### config.mk
export PLATFORM = ihp-sg13g2
export DESIGN_NAME = spi_con_multi
export DESIGN_NICKNAME = d
export VERILOG_FILES = /design/src/rtl/spi_con_multi.sv
export SDC_FILE = /design/constraint.sdc
export NUM_CORES = 1
export LEC_CHECK = 0
export ABC_AREA = 1
export BUFFER_PORTS_ARGS = -buffer_cell sg13g2_buf_4
export CAP_MARGIN = 20
export CORE_ASPECT_RATIO = 0.7
export CORE_UTILIZATION = 45
export DETAILED_ROUTE_END_ITERATION = 10
export PLACE_DENSITY = 0.78
export SLEW_MARGIN = 15
export SYNTH_ARGS = -nofsm -noshare
export SYNTH_HDL_FRONTEND = slang
export SYNTH_SLANG_ARGS = --single-unit
export TNS_END_PERCENT = 30
### constraint.sdc
create_clock -name clk_in -period 1.31 [get_ports clk_in]
set_input_delay 0.262 -clock clk_in [delete_from_list [all_inputs] [get_ports clk_in]]
set_output_delay 0.262 -clock clk_in [all_outputs]
set_load 0.01 [all_outputs]
### src/rtl/spi_con_multi.sv
// Multi-device SPI controller: all four CPOL/CPHA modes, NUM_CS active-low selects,
// and bursts of up to MAX_WORDS words under one chip-select assertion.
module spi_con_multi #(
  parameter int DATA_WIDTH      = 8,
  parameter int NUM_CS          = 4,
  parameter int DATA_CLK_PERIOD = 100,
  parameter int MAX_WORDS       = 4,
  localparam int CS_W = (NUM_CS > 1) ? $clog2(NUM_CS) : 1,
  localparam int NW_W = $clog2(MAX_WORDS + 1)
) (
  input  logic                  clk_in,
  input  logic                  rst_n_in,
  input  logic [DATA_WIDTH-1:0] data_in,
  input  logic                  trigger_in,
  input  logic [CS_W-1:0]       cs_sel_in,
  input  logic [1:0]            mode_in,
  input  logic [NW_W-1:0]       num_words_in,
  output logic                  ready_out,
  output logic                  word_taken_out,
  output logic [DATA_WIDTH-1:0] data_out,
  output logic                  data_valid_out,
  output logic                  chip_data_out,
  input  logic                  chip_data_in,
  output logic                  chip_clk_out,
  output logic [NUM_CS-1:0]     chip_sel_out
);

  localparam int H     = DATA_CLK_PERIOD / 2;
  localparam int CNT_W = (H > 1) ? $clog2(H) : 1;
  localparam int BC_W  = $clog2(DATA_WIDTH);
  localparam logic [CNT_W-1:0] CNT_LAST = CNT_W'(H - 1);
  localparam logic [BC_W-1:0]  BIT_LAST = BC_W'(DATA_WIDTH - 1);

  typedef enum logic [1:0] {IDLE, SETUP, XFER, HOLD} state_t;

  state_t state, state_nxt;

  logic [CNT_W-1:0]      cnt;
  logic [BC_W-1:0]       bit_cnt;
  logic [NW_W-1:0]       words_rem;
  logic                  lead_done, word_req, cpol, cpha, dclk_q, copi_q;
  logic [NUM_CS-1:0]     cs_n_q;
  logic [DATA_WIDTH-1:0] tx_sr, rx_sr, tx_cur, rx_nxt;
  logic                  accept, tick, lead_edge, trail_edge, word_end, burst_end, sample;

  function automatic logic [NW_W-1:0] clamp_words(input logic [NW_W-1:0] n);
    if (n == '0) return NW_W'(1);
    if (int'(n) > MAX_WORDS) return NW_W'(MAX_WORDS);
    return n;
  endfunction

  always_comb begin
    accept     = (state == IDLE) && trigger_in && (int'(cs_sel_in) < NUM_CS);
    tick       = (cnt == CNT_LAST);
    lead_edge  = tick && ((state == SETUP) || ((state == XFER) && !lead_done));
    trail_edge = tick && (state == XFER) && lead_done;
    word_end   = trail_edge && (bit_cnt == BIT_LAST);
    burst_end  = word_end && (words_rem == '0);
    sample     = (lead_edge && !cpha) || (trail_edge && cpha);
    // A word requested at a boundary is used directly from data_in in its capture cycle
    tx_cur     = word_req ? data_in : tx_sr;
    rx_nxt     = sample ? {rx_sr[DATA_WIDTH-2:0], chip_data_in} : rx_sr;
  end

  always_comb begin
    state_nxt = state;
    case (state)
      IDLE:    if (accept)    state_nxt = SETUP;
      SETUP:   if (tick)      state_nxt = XFER;
      XFER:    if (burst_end) state_nxt = HOLD;
      HOLD:    if (tick)      state_nxt = IDLE;
      default:                state_nxt = IDLE;
    endcase
  end

  always_ff @(posedge clk_in or negedge rst_n_in) begin
    if (!rst_n_in) state <= IDLE;
    else           state <= state_nxt;
  end

  always_ff @(posedge clk_in or negedge rst_n_in) begin
    if (!rst_n_in) begin
      cnt            <= '0;
      bit_cnt        <= '0;
      words_rem      <= '0;
      lead_done      <= 1'b0;
      word_req       <= 1'b0;
      cpol           <= 1'b0;
      cpha           <= 1'b0;
      dclk_q         <= 1'b0;
      copi_q         <= 1'b0;
      cs_n_q         <= '1;
      data_out       <= '0;
      data_valid_out <= 1'b0;
    end else begin
      cnt            <= ((state == IDLE) || tick) ? '0 : cnt + 1'b1;
      word_req       <= 1'b0;
      data_valid_out <= 1'b0;
      if (state == IDLE) dclk_q <= mode_in[1];
      if (accept) begin
        cpol      <= mode_in[1];
        cpha      <= mode_in[0];
        words_rem <= clamp_words(num_words_in) - 1'b1;
        bit_cnt   <= '0;
        lead_done <= 1'b0;
        cs_n_q    <= ~(NUM_CS'(1) << cs_sel_in);
        if (!mode_in[0]) copi_q <= data_in[DATA_WIDTH-1];
      end
      if (word_req && !cpha) copi_q <= data_in[DATA_WIDTH-1];
      if (lead_edge) begin
        dclk_q    <= ~cpol;
        lead_done <= 1'b1;
        if (cpha) copi_q <= tx_cur[DATA_WIDTH-1];
      end
      if (trail_edge) begin
        dclk_q    <= cpol;
        lead_done <= 1'b0;
        bit_cnt   <= word_end ? '0 : bit_cnt + 1'b1;
        if (!cpha) copi_q <= tx_cur[DATA_WIDTH-2];
        if (word_end) begin
          data_out       <= rx_nxt;
          data_valid_out <= 1'b1;
          if (words_rem != '0) begin
            word_req  <= 1'b1;
            words_rem <= words_rem - 1'b1;
          end
        end
      end
      if ((state == HOLD) && tick) cs_n_q <= '1;
    end
  end

  // Shift registers carry no reset: every bit is rewritten before it is observed
  always_ff @(posedge clk_in) begin
    if (accept || word_req) tx_sr <= data_in;
    if ((lead_edge && cpha) || (trail_edge && !cpha)) tx_sr <= tx_cur << 1;
    rx_sr <= rx_nxt;
  end

  assign ready_out      = (state == IDLE);
  assign word_taken_out = rst_n_in && (accept || word_req);
  assign chip_data_out  = (word_req && !cpha) ? data_in[DATA_WIDTH-1] : copi_q;
  assign chip_clk_out   = dclk_q;
  assign chip_sel_out   = cs_n_q;

endmodule

Word level (Yosys, flattened, before mapping)
Cells that the tools add are included.

storage, ports and cells
  register bits after elaboration = 49
  bits in latches = 0
  bits in writable memories = 0
  memory bits (read-only) = 0
  bits of input ports = 19
  output and inout bits = 17
  word-level logic and storage cells = 113
  memories kept = 0

cells by class
  $add $sub $neg = 4
  multipliers = 0
  divide/modulo/power cells = 0
  order comparisons = 1
  equality and inequality tests = 9
  shifts and indexed selects = 1
  muxes and demuxes = 48
  bitwise operators = 2
  reduce and logical (&&, ||, !) cells = 32

operator list
  operator             count
  $mux 3               12
  $mux 8               4
  $mux 1               24
  $logic_and 1x1->1    14
  $reduce_bool 3->1    3
  $mux 2               4
  $mux 4               2
  $pmux 2 s4           1
  $add 6x1->6 const B  1
  $eq 6x6->1 const B   1
  $logic_not 3->1      2
  $mux 6               1
  $ne 2x2->1 const B   3
  $reduce_bool 2->1    3
  $sub 3x1->3 const B  2
  $logic_or 1x1->1     5
  $eq 2x2->1 const B   2
  $not 4->4            1
  $reduce_and 4->1     1
  $shl 1x2->4 const A  1
  $add 3x1->3 const B  1
  $eq 3x3->1 const B   1
  $gt 3x3->1 const B   1
  $eq 2x1->1 const B   1
  5 further kinds      6

Longest topological paths before layout
Gate-level depths: netlist of the first run.

  word-level depth = 13
  depth in mapped cells = 10
  depth with buffers taken out = 10

Worst setup path before layout of the first run
No wires, ideal clock.

  path type = register to register
  start = register cnt[0]
  end = register data_out[0]
  setup time = 0.117 ns
  arrival time = 0.929 ns
  data required time = 1.193 ns
  slack = 0.264 ns
  stages on the path, launching flop included = 9
  path buffers = 1
  period minus slack after synthesis = 1.046 ns
  path through = dfrbpq_1 > inv_2 > nor2_2 > nor2b_2 > nand2_2 > nor3_2 > buf_8 > nand3_1 > nand2_1

on the way
  cells in the longest elaborated chain, start to end = 6
  elaborated cells on any way between the ends = 10
  those cells by class = eq/ne (1); mux (1); reduce/logical (8)

RTL lines
  element                         line  source
  from (decl)                     38    logic [CNT_W-1:0] cnt;
  from (signal assigned)          96    cnt <= ((state == IDLE) || tick) ? '0 : cnt + 1'b1;
  $eq 6x6->1 *                    54    tick = (cnt == CNT_LAST);
  $logic_and 1x1->1 (2 in a row)  56    trail_edge = tick && (state == XFER) && lead_done;
  $logic_and 1x1->1               59    sample = (lead_edge && !cpha) || (trail_edge && cpha);
  $logic_or 1x1->1                59
  $mux 8                          62    rx_nxt = sample ? {rx_sr[DATA_WIDTH-2:0], chip_data_in} : rx_sr;
  to (signal assigned)            121   data_out <= rx_nxt;
  to (decl)                       20    output logic [DATA_WIDTH-1:0] data_out,

Mark *: on every way between the ends. The rest lies on a longest branch, timed or not.
A chain may end at the register's enable or synchronous reset.

Worst setup path after layout of the first run
  start = register cnt[0]
  end = register tx_sr[5]

on the way
  cells in the longest elaborated chain, start to end = 6
  elaborated cells on any way between the ends = 9
  those cells by class = eq/ne (1); mux (1); reduce/logical (7)

RTL lines
  element                                      line  source
  $eq 6x6->1 *                                 54
  $logic_and 1x1->1 (2 in a row)               56
  $logic_and 1x1->1                            136   if ((lead_edge && cpha) || (trail_edge && !cpha)) tx_sr <= tx_cur << 1;
  $logic_or 1x1->1 *                           136
  $mux 8 or $reduce_bool 2->1 (tied branches)  n/a
  to (signal assigned)                         135   if (accept || word_req) tx_sr <= data_in;
  to (signal assigned)                         136
  to (decl)                                    43    logic [DATA_WIDTH-1:0] tx_sr, rx_sr, tx_cur, rx_nxt;

Marks and branches as above.

==> insert_results.sql, run 1 <==
INSERT INTO impl_metrics (metric_group, metric, value, unit) VALUES
('timing', 'max_freq', '824.9', 'MHz'),
('setup_path', 'start_kind', 'register', ''),
('setup_path', 'critical_path.endpoint_type', 'register', ''),
('synth', 'synth_comb_area_leader', 'simple AND/OR/NAND/NOR gates', ''),
('synth', 'post_synth_xor_area_fraction', '0', '%'),
('global_routing', 'grt-ovfl-total', '0', ''),
('power', 'power.total', '2.734', 'mW'),
('clock_network', 'clock_sinks', '49', ''),
('synth', 'synthesis.instances', '300', ''),
('cells_and_area', 'mostFrequentLayoutCell', 'sg13g2_nand2_1', ''),
('timing', 'period_share', '92.54', '%'),
('cells_and_area', 'multiInputGateArea', '1744', 'µm²'),
('setup_path', 'timing.rr.start', 'cnt[0]', ''),
('timing', 'worst_pin_slew', '0.2564', 'ns'),
('floorplanning', 'num_tap_cells', '0', ''),
('setup_path', 'setup.reg_to_reg.worst_slack', '0.1', 'ns'),
('clock_network', 'numCtsBuffers', '9', ''),
('synth', 'ys_types', '25', ''),
('power', 'pwr-share-clk', '22.1', '%'),
('floorplanning', 'chipHeight', '118.5', 'µm'),
('timing', 'final-max-slew-violation-count', '0', ''),
('timing', 'worst_clock_skew', '0.006693', 'ns'),
('synth', 'synth_warnings', '1', ''),
('floorplanning', 'fp.dieArea', '18270', 'µm²'),
('power', 'peakVddDrop', '8.431', 'mV'),
('setup_path', 'critical_path.reg2reg.endpoint', 'tx_sr[5]', ''),
('global_routing', 'grt_pass1_wl', '12720', 'µm'),
('clock_network', 'htree_levels', '3', ''),
('power', 'share_of_total_power_consumed_by_net_switching', '14.98', '%'),
('timing', 'hold_viol', '0', ''),
('power', 'total_leakage_power', '280.6', 'nW'),
('min_path', 'min_delay_path_depth', '3', ''),
('floorplanning', 'overall_die_width', '154.2', 'µm'),
('cells_and_area', 'ff_latch_area', '2400', 'µm²'),
('power', 'intPower', '2.324', 'mW'),
('cells_and_area', 'diodes', '0', ''),
('clock_network', 'clk_pin_slew', '0.05', 'ns'),
('detailed_routing', 'dr.max_layer_used', 'Metal5', ''),
('detailed_routing', 'routed_wire_length_per_instance', '20.66', 'µm'),
('placement', 'placed_cell_area', '5187', 'µm²'),
('cells_and_area', 'final_area', '5398', 'µm²'),
('power', 'p_switching', '0.4095', 'mW'),
('outcome', 'run_status', 'complete, no violations', ''),
('power', 'cellPowerDensity', '506.5', 'nW/µm²'),
('setup_path', 'path_class', 'reg -> reg', ''),
('cells_and_area', 'fillerInstances', '509', ''),
('global_routing', 'first_global_vias', '2153', ''),
('clock_network', 'clock_tree_from_tritoncts', 'built', ''),
('detailed_routing', 'routed_length_on_metal3', '4004', 'µm'),
('clock_network', 'worstSkewPairLatency', '0.23', 'ns'),
('clock_network', 'cts.path.max_buffers', '2', ''),
('detailed_routing', 'drt-metal2-wl', '3775', 'µm'),
('timing', 'fin_hold_ws', '0.2128', 'ns'),
('floorplanning', 'io-pin-count', '36', ''),
('detailed_routing', 'via_per_inst', '5.475', ''),
('detailed_routing', 'first_iter_violations', '103', ''),
('timing', 'post-route-min-period', '1.212', 'ns'),
('synth', 'muxShareOfSynthArea', '2.431', '%'),
('floorplanning', 'core_area', '9411', 'µm²'),
('placement', 'io_buffers', '35', ''),
('floorplanning', 'starting_density', '47.58', '%'),
('cells_and_area', 'final_cell_mix', 'sg13g2_nand2_1 (68), sg13g2_dfrbpq_1 (49), sg13g2_inv_1 (47), sg13g2_buf_4 (44), sg13g2_nand3_1 (36)', ''),
('detailed_routing', 'drt_pass1_iterations', '4', ''),
('detailed_routing', 'route.detailed.drc', '0', ''),
('detailed_routing', 'vias', '2108', ''),
('setup_path', 'cp_cell_instances', 'inv_2, nor2_2, nor2b_2, buf_2, nand3_1, nand2_2, buf_2, nor2_1, a21oi_1, nand2_1', ''),
('power', 'p_seq_share', '73.1', '%'),
('global_routing', 'antenna_found_initial', '0', ''),
('setup_path', 'crit_arrival', '1.33', 'ns'),
('synth', 'seq_area_frac_synth', '53.61', '%'),
('cells_and_area', 'syn2layout_area_growth', '20.54', '%');
-- stage by stage --
stage / worst slack, ns / std cells
floorplan: 0.2635 / 315
global placement: 0.1018 / 367
detailed placement: 0.06433 / 367
CTS: 0.03965 / 383
global route: -0.008534 / 385
finish: 0.09772 / 385
-- synthesized netlist by cell type, types with 3 or more instances --
library cell	instances	area (µm²)
sg13g2_a21oi_1	21	190.5
sg13g2_and2_1	9	81.65
sg13g2_buf_1	3	21.77
sg13g2_dfrbpq_1	49	2400
sg13g2_inv_1	40	217.7
sg13g2_inv_2	4	29.03
sg13g2_mux2_1	6	108.9
sg13g2_nand2_1	68	493.5
sg13g2_nand2_2	3	32.66
sg13g2_nand3_1	36	326.6
sg13g2_nor2_1	22	159.7
sg13g2_nor2b_1	4	36.29
sg13g2_nor3_1	7	63.50
sg13g2_o21ai_1	12	108.9
-- state kept, by name, indices dropped and copies added (netlist names), 2 cells and up --
name	flops
words_rem	3
rx_sr	8
cnt	6
data_out	8
state	2
chip_sel_out	4
bit_cnt	3
tx_sr	8
-- layer usage --
| layer | up-vias | global-route usage [%] |
|---|---|---|
| Metal3 | 39 | 10.95 |
| Metal2 | 923 | 13.78 |
| Metal5 | - | 0 |
| Metal4 | 2 | 0.05067 |
| Metal1 | 1144 | - |
-- worst max-delay path by stage --
stage / from / end / slack (ns) / cells past startpoint
floorplan: cnt[0] / data_out[0] / 0.26 / 8
global placement: cnt[0] / tx_sr[1] / 0.10 / 10
detailed placement: cnt[0] / tx_sr[1] / 0.06 / 10
CTS: cnt[0] / tx_sr[1] / 0.04 / 10
global route: cnt[0] / data_out[0] / -0.009 / 9
finish: cnt[0] / tx_sr[5] / 0.1 / 10
-- area by class of cell --
cell class,instances,area share (%)
Tie cell,16,2.151
Clock inverter,7,0.7059
Inverter,44,4.571
Timing Repair Buffer,61,13.38
Sequential cell,49,44.47
Clock buffer,9,2.420
Multi-Input combinational cell,199,32.30
-- power groups by stage --
stage / sequential (mW) / combinational (mW) / clock [mW]
5_1_grt: 2.00 / 0.146 / 0.678
2_1_floorplan: 2.02 / 0.0584 / 0
3_5_place_dp: 2.02 / 0.128 / 0
4_1_cts: 2.00 / 0.129 / 0.617
3_3_place_gp: 2.02 / 0.124 / 0
6_report: 2.00 / 0.131 / 0.605
-- critical path: cells and delay by family (launching register included) --
kind	cells	cell delay [ns]
simple gates	6	0.52
compound gates	1	0.07
buf+inv	3	0.28
flops	1	0.23
-- kinds of logic after synthesis --
kind of cell / after synthesis
AOI/OAI and AO/OA: 38
other: 1
muxes: 6
and+or+nand+nor: 155
buffers and inverters: 51
DFF: 49
-- repair_timing --
action / in CTS / in global routing
setup buffers: 0 / 2
setup endpoints to repair: 0 / 16
resized for setup: 0 / 5
Note: power is estimated with default switching activity, not from simulation.
==> run 2, diff against run 1 <==
--- a/config.mk
+++ b/config.mk
@@ -10,8 +10,10 @@
 export CAP_MARGIN = 20
 export CORE_ASPECT_RATIO = 0.7
 export CORE_UTILIZATION = 45
+export CTS_BUF_LIST = sg13g2_buf_8 sg13g2_buf_16
 export DETAILED_ROUTE_END_ITERATION = 10
 export PLACE_DENSITY = 0.78
+export RECOVER_POWER = 25
 export SLEW_MARGIN = 15
 export SYNTH_ARGS = -nofsm -noshare
 export SYNTH_HDL_FRONTEND = slang
==> run 2 against run 1 <==
Flip-flop and latch count unchanged; sequential share of layout area decreased by 0.58 points; combinational power about the same; critical path type unchanged.
==> insert_results.sql, run 2 (synthesized netlist as in run 1, its figures left out) <==
INSERT INTO impl_metrics (metric_group, metric, value, unit) VALUES
('outcome', 'run_status', 'complete, no violations', ''),
('detailed_routing', 'detail-route-antenna-nets', '0', ''),
('timing', 'period_share', '92.52', '%'),
('timing', 'setup-violations-final', '0', ''),
('clock_network', 'clock_sinks', '49', ''),
('detailed_routing', 'routed_length_on_metal3', '4027', 'µm'),
('min_path', 'hold_class', 'in -> reg', ''),
('detailed_routing', 'routed_wire_length_per_instance', '20.72', 'µm'),
('detailed_routing', 'dr_wl_metal4', '119', 'µm'),
('floorplanning', 'overall_die_width', '154.2', 'µm'),
('cells_and_area', 'fillerInstances', '501', ''),
('timing', 'post-route-min-period', '1.212', 'ns'),
('setup_path', 'critical_path.most_common_cell', 'sg13g2_buf_2', ''),
('placement', 'dp_worst_setup_slack', '0.06433', 'ns'),
('clock_network', 'clk_pin_slew', '0.03', 'ns'),
('detailed_routing', 'drt_pass1_iterations', '4', ''),
('global_routing', 'grt_pass1_wl', '12710', 'µm'),
('power', 'power.total', '3.034', 'mW'),
('cells_and_area', 'design.final.nets', '399', ''),
('cells_and_area', 'final_area', '5469', 'µm²'),
('placement', 'place_hpwl', '6196', 'µm'),
('placement', 'io_buffers', '35', ''),
('detailed_routing', 'wirelength', '7976', 'µm'),
('timing', 'max_freq', '825.1', 'MHz'),
('cells_and_area', 'syn2layout_area_growth', '22.12', '%'),
('timing', 'setup_repair_after_global_routing_missed_its_margin', 'no', ''),
('timing', 'maxSlewHeadroom', '89.66', '%'),
('setup_path', 'critical_path.endpoint_type', 'register', ''),
('detailed_routing', 'route.detailed.drc', '0', ''),
('clock_network', 'htree_levels', '3', ''),
('timing', 'setup_total_negative_slack', '0', 'ns'),
('clock_network', 'cts.path.max_buffers', '2', ''),
('global_routing', 'global_route.usage.total', '6.191', '%'),
('setup_path', 'cp.required', '1.37', 'ns'),
('floorplanning', 'chipHeight', '118.5', 'µm'),
('timing', 'drv_fanout', '0', ''),
('timing', 'worst_pin_slew', '0.2593', 'ns'),
('setup_path', 'setup.reg_to_reg.worst_slack', '0.1', 'ns'),
('power', 'cellPowerDensity', '554.8', 'nW/µm²'),
('floorplanning', 'starting_density', '47.58', '%'),
('clock_network', 'worstSkewPairLatency', '0.18', 'ns'),
('power', 'peakVddDrop', '5.653', 'mV'),
('setup_path', 'crit_path_max_fanout', '6', ''),
('clock_network', 'clock_tree_from_tritoncts', 'built', ''),
('setup_path', 'cp_cell_instances', 'inv_2, nor2_2, nor2b_2, buf_2, nand3_1, nand2_2, buf_2, nor2_1, a21oi_1, nand2_1', ''),
('setup_path', 'critical-path-slowest-cell', 'sg13g2_dfrbpq_1', ''),
('cells_and_area', 'layout-drive-gt1-share', '15.84', '%'),
('cells_and_area', 'final_cell_mix', 'sg13g2_nand2_1 (68), sg13g2_dfrbpq_1 (49), sg13g2_inv_1 (47), sg13g2_nand3_1 (36), sg13g2_buf_4 (34)', ''),
('timing', 'worst_slack', '0.09798', 'ns'),
('cells_and_area', 'diodes', '0', ''),
('job', 'maxCapViolCount', '0', ''),
('floorplanning', 'fp.dieArea', '18270', 'µm²'),
('detailed_routing', 'drt-metal2-wl', '3829', 'µm'),
('placement', 'placed_cell_area', '5187', 'µm²'),
('clock_network', 'numCtsBuffers', '9', ''),
('detailed_routing', 'via_per_inst', '5.483', ''),
('detailed_routing', 'vias', '2111', ''),
('detailed_routing', 'first_iter_violations', '111', ''),
('setup_path', 'path_buf_inv', '3', ''),
('setup_path', 'setup.worst_path.start', 'cnt[0]', ''),
('setup_path', 'start_kind', 'register', ''),
('setup_path', 'timing.critical_path.max_delay_family', 'simple AND/OR/NAND/NOR gates', ''),
('global_routing', 'pin_count_of_the_biggest_net_entering_global_routing', '9', ''),
('clock_network', 'cts.root.buffer_cell', 'sg13g2_buf_8', ''),
('timing', 'hold_viol', '0', ''),
('min_path', 'source_of_the_worst_hold_timing_path', 'cs_sel_in[1]', ''),
('timing', 'worst_clock_skew', '0.004618', 'ns'),
('setup_path', 'cp_slowest_stage_delay', '0.22', 'ns'),
('placement', 'gp_routability_congestion', '0.4942', ''),
('cells_and_area', 'reg_top3', 'data_out x8, rx_sr x8, tx_sr x8', ''),
('global_routing', 'antenna_found_initial', '0', ''),
('setup_path', 'path_class', 'reg -> reg', ''),
('floorplanning', 'io-pin-count', '36', ''),
('setup_path', 'timing.rr.start', 'cnt[0]', ''),
('setup_path', 'crit_arrival', '1.27', 'ns'),
('global_routing', 'grt-ovfl-total', '0', ''),
('global_routing', 'first_global_vias', '2148', ''),
('floorplanning', 'placement_rows', '21', ''),
('power', 'total_leakage_power', '279.5', 'nW'),
('cells_and_area', 'mostFrequentLayoutCell', 'sg13g2_nand2_1', ''),
('floorplanning', 'num_tap_cells', '0', ''),
('floorplanning', 'core_area', '9411', 'µm²'),
('timing', 'final-max-slew-violation-count', '0', '');
run 2: cell count changes in the layout (fill, tap and decap cells not counted):
cell / change
sg13g2_buf_8: +9
sg13g2_nor2b_2: -1
sg13g2_buf_1: +1
sg13g2_nor2b_1: +1
sg13g2_buf_4: -10
run 2: path summary, 6_finish.rpt:
path | end | cells after the start
setup / recovery | tx_sr[5] | 10
hold / removal | chip_sel_out[3] | 3
setup reg to reg | tx_sr[5] | 10
hold reg to reg | words_rem[2] | 2
max in group asynchronous | data_out[5] | 3
min in group asynchronous | cnt[4] | 1
run 2: repair_timing:
action,4_1_cts,5_1_grt
setup buffers,0,2
endpoints found under the setup margin,0,15
resized for setup,0,4
hold buffers,0,0
run 2: area by class of cell:
class	instances	area [µm²]	share of cell area (%)
Clock buffer	9	212.3	3.882
Timing Repair Buffer	61	714.9	13.07
Tie cell	16	116.1	2.123
Sequential cell	49	2400	43.90
Inverter	44	246.8	4.512
Clock inverter	7	38.10	0.6967
Multi-Input combinational cell	199	1740	31.82
run 2: worst reg2reg max path: stages (launching register included):
cell and delay, ns:
sg13g2_dfrbpq_1 0.22, sg13g2_inv_2 0.04, sg13g2_nor2_2 0.06, sg13g2_nor2b_2 0.15, sg13g2_buf_2 0.11, sg13g2_nand3_1 0.11
sg13g2_nand2_2 0.09, sg13g2_buf_2 0.12, sg13g2_nor2_1 0.05, sg13g2_a21oi_1 0.07, sg13g2_nand2_1 0.05
run 2: per-stage QoR:
stage	cells	hold slack, ns	utilization [%]
2_1_floorplan	315	0.2596	-
3_3_place_gp	367	0.2748	55.12
3_5_place_dp	367	0.2766	55.12
4_1_cts	383	0.2542	57.78
5_1_grt	385	0.2502	58.11
6_report	385	0.2669	58.11
run 2: report_power, final:
group | switching [mW] | internal, mW | total [mW]
Clock | 0.377 | 0.521 | 0.899
Combinational | 0.0676 | 0.0610 | 0.129
Sequential | 0.00570 | 2.00 | 2.01
run 2: metal layers:
layer,global-route usage [%],part of all wire [%],vias up
Metal5,0,0,-
Metal4,0,1.5,0
Metal3,11.30,50,30
Metal2,13.71,48,937
Metal1,-,-,1144
==> run 3, diff against run 2 <==
--- a/config.mk
+++ b/config.mk
@@ -9,10 +9,10 @@
 export BUFFER_PORTS_ARGS = -buffer_cell sg13g2_buf_4
 export CAP_MARGIN = 20
 export CORE_ASPECT_RATIO = 0.7
-export CORE_UTILIZATION = 45
+export CORE_UTILIZATION = 57
 export CTS_BUF_LIST = sg13g2_buf_8 sg13g2_buf_16
 export DETAILED_ROUTE_END_ITERATION = 10
-export PLACE_DENSITY = 0.78
+export PLACE_DENSITY = 0.93
 export RECOVER_POWER = 25
 export SLEW_MARGIN = 15
 export SYNTH_ARGS = -nofsm -noshare
==> run 3 against run 2 <==
Flip-flop and latch count did not move; clock-buffer cell count did not move; global-route usage rose by 1.1 points; clock power barely moved; sequential share of layout area rose by 0.53 points; combinational power barely moved; worst setup slack got worse by 0.022 ns; clock skew fell by 0.0016 ns; critical path type unchanged.
==> insert_results.sql, run 3 (synthesized netlist as in run 1, its figures left out) <==
INSERT INTO impl_metrics (metric_group, metric, value, unit) VALUES
('min_path', 'hold_class', 'in -> reg', ''),
('power', 'total_leakage_power', '173.8', 'nW'),
('floorplanning', 'placement_rows', '19', ''),
('clock_network', 'clock_tree_from_tritoncts', 'built', ''),
('timing', 'worst_clock_skew', '0.003010', 'ns'),
('timing', 'setup_total_negative_slack', '0', 'ns'),
('setup_path', 'critical-path-slowest-cell', 'sg13g2_dfrbpq_1', ''),
('setup_path', 'path_buf_inv', '2', ''),
('placement', 'place_inst', '360', ''),
('timing', 'worst_slack', '0.07641', 'ns'),
('setup_path', 'timing.critical_path.max_delay_family', 'simple AND/OR/NAND/NOR gates', ''),
('timing', 'max_freq', '810.6', 'MHz'),
('power', 'peakVddDrop', '6.702', 'mV'),
('floorplanning', 'io-pin-count', '36', ''),
('timing', 'setup-violations-final', '0', ''),
('floorplanning', 'chipHeight', '109.2', 'µm'),
('cells_and_area', 'mostFrequentLayoutCell', 'sg13g2_nand2_1', ''),
('global_routing', 'pin_count_of_the_biggest_net_entering_global_routing', '9', ''),
('timing', 'maxSlewHeadroom', '89.70', '%'),
('floorplanning', 'num_tap_cells', '0', ''),
('job', 'maxCapViolCount', '0', ''),
('global_routing', 'grt-ovfl-total', '0', ''),
('clock_network', 'post_cts_resize_count', '0', ''),
('global_routing', 'global_route.usage.total', '7.327', '%'),
('placement', 'io_buffers', '35', ''),
('clock_network', 'postCtsHoldBufs', '0', ''),
('clock_network', 'numCtsBuffers', '9', ''),
('cells_and_area', 'layout-drive-gt1-share', '17.02', '%'),
('timing', 'final-max-slew-violation-count', '0', ''),
('timing', 'post-route-min-period', '1.234', 'ns'),
('detailed_routing', 'first_iter_violations', '122', ''),
('global_routing', 'grt_pass1_wl', '12920', 'µm'),
('clock_network', 'worstSkewPairLatency', '0.17', 'ns'),
('setup_path', 'start_kind', 'register', ''),
('clock_network', 'cts.path.max_buffers', '2', ''),
('placement', 'dp_worst_setup_slack', '0.08583', 'ns'),
('cells_and_area', 'syn2layout_area_growth', '20.75', '%'),
('cells_and_area', 'design.final.nets', '390', ''),
('setup_path', 'critical_path.endpoint_type', 'register', ''),
('cells_and_area', 'utilization', '71.29', '%'),
('placement', 'gp_routability_congestion', '0.4979', ''),
('floorplanning', 'starting_density', '59.04', '%'),
('cells_and_area', 'stdcell_count', '376', ''),
('floorplanning', 'overall_die_width', '140.9', 'µm'),
('cells_and_area', 'final_cell_mix', 'sg13g2_nand2_1 (66), sg13g2_dfrbpq_1 (48), sg13g2_inv_1 (47), sg13g2_nand3_1 (36), sg13g2_buf_4 (35)', ''),
('setup_path', 'cp_slowest_stage_delay', '0.21', 'ns'),
('detailed_routing', 'routed_wire_length_per_instance', '21.00', 'µm'),
('detailed_routing', 'via_per_inst', '5.590', ''),
('timing', 'fin_hold_ws', '0.2607', 'ns'),
('timing', 'hold_viol', '0', ''),
('setup_path', 'path_class', 'reg -> reg', ''),
('cells_and_area', 'diodes', '0', ''),
('detailed_routing', 'route.detailed.drc', '0', ''),
('clock_network', 'cts.root.buffer_cell', 'sg13g2_buf_8', ''),
('outcome', 'run_status', 'complete, no violations', ''),
('clock_network', 'clock_sinks', '49', ''),
('floorplanning', 'fp.dieArea', '15380', 'µm²'),
('clock_network', 'clk_pin_slew', '0.03', 'ns'),
('timing', 'period_share', '94.17', '%'),
('cells_and_area', 'reg_top3', 'data_out x8, rx_sr x8, tx_sr x8', ''),
('timing', 'drv_fanout', '0', ''),
('cells_and_area', 'fillerInstances', '341', ''),
('setup_path', 'crit_path_max_fanout', '7', ''),
('setup_path', 'crit_arrival', '1.29', 'ns'),
('setup_path', 'cp_cell_instances', 'inv_2, nor2_2, nor2b_2, nand2_2, nor3_2, buf_1, nand3_1, nand2_1', ''),
('clock_network', 'htree_levels', '3', ''),
('setup_path', 'cp.required', '1.37', 'ns'),
('detailed_routing', 'vias', '2102', ''),
('timing', 'setup_repair_after_global_routing_missed_its_margin', 'yes', ''),
('detailed_routing', 'wirelength', '7896', 'µm'),
('timing', 'worst_pin_slew', '0.2583', 'ns'),
('power', 'cellPowerDensity', '561.5', 'nW/µm²'),
('placement', 'place_hpwl', '6110', 'µm'),
('detailed_routing', 'detail-route-antenna-nets', '0', ''),
('detailed_routing', 'drt_pass1_iterations', '4', ''),
('clock_network', 'cts_setup_buffers', '0', ''),
('floorplanning', 'core_area', '7584', 'µm²'),
('global_routing', 'first_global_vias', '2110', ''),
('global_routing', 'antenna_found_initial', '0', '');
## run 3: final cells by class
| type | instances | area (µm²) | share of cell area [%] |
|---|---|---|---|
| flip-flops and latches | 49 | 2402 | 44.43 |
| multi-input cells | 199 | 1755 | 32.45 |
| repair buffers | 52 | 636.9 | 11.78 |
| inverters | 44 | 246.8 | 4.564 |
| clock buffers | 9 | 212.3 | 3.926 |
| tie cells | 16 | 116.1 | 2.148 |
| clock inverters | 7 | 38.10 | 0.7047 |
## run 3: per-stage QoR
stage                     total power, mW  area [µm²]
final                               3.036        5407
after global routing                3.129        5407
after CTS                           3.051        5398
after detailed placement            2.149        5147
after global placement              2.145        5147
after floorplan                     2.081        4587
## run 3: final timing paths
| kind | endpoint | start | slack [ns] | cells after the start |
|---|---|---|---|---|
| setup / recovery | data_out[2] | cnt[0] | 0.08 | 8 |
| hold / removal | cpol | mode_in[1] | 0.26 | 3 |
| setup reg to reg | data_out[2] | cnt[0] | 0.08 | 8 |
| hold reg to reg | words_rem[2] | words_rem[2] | 0.29 | 2 |
| max in group asynchronous | chip_sel_out[3] | rst_n_in | 0.42 | 3 |
| min in group asynchronous | data_out[3] | rst_n_in | 0.41 | 1 |
## run 3: power breakdown
group | switching [mW] | internal [mW]
registers | 0.00564 | 2.00
logic | 0.0676 | 0.0598
clock network | 0.379 | 0.522
total | 0.452 | 2.58
## run 3: worst reg2reg max path, stage by stage, from the launching register on
cell	delay (ns)
sg13g2_dfrbpq_1	0.21
sg13g2_inv_2	0.04
sg13g2_nor2_2	0.05
sg13g2_nor2b_2	0.18
sg13g2_nand2_2	0.13
sg13g2_nor3_2	0.16
sg13g2_buf_1	0.18
sg13g2_nand3_1	0.11
sg13g2_nand2_1	0.04
## run 3: layer usage
metal	up-vias	global-route usage, %	wire (µm)
Metal1	1127	-	-
Metal4	0	0	225
Metal5	-	0	0
Metal3	55	12.56	3704
Metal2	920	17.22	3966
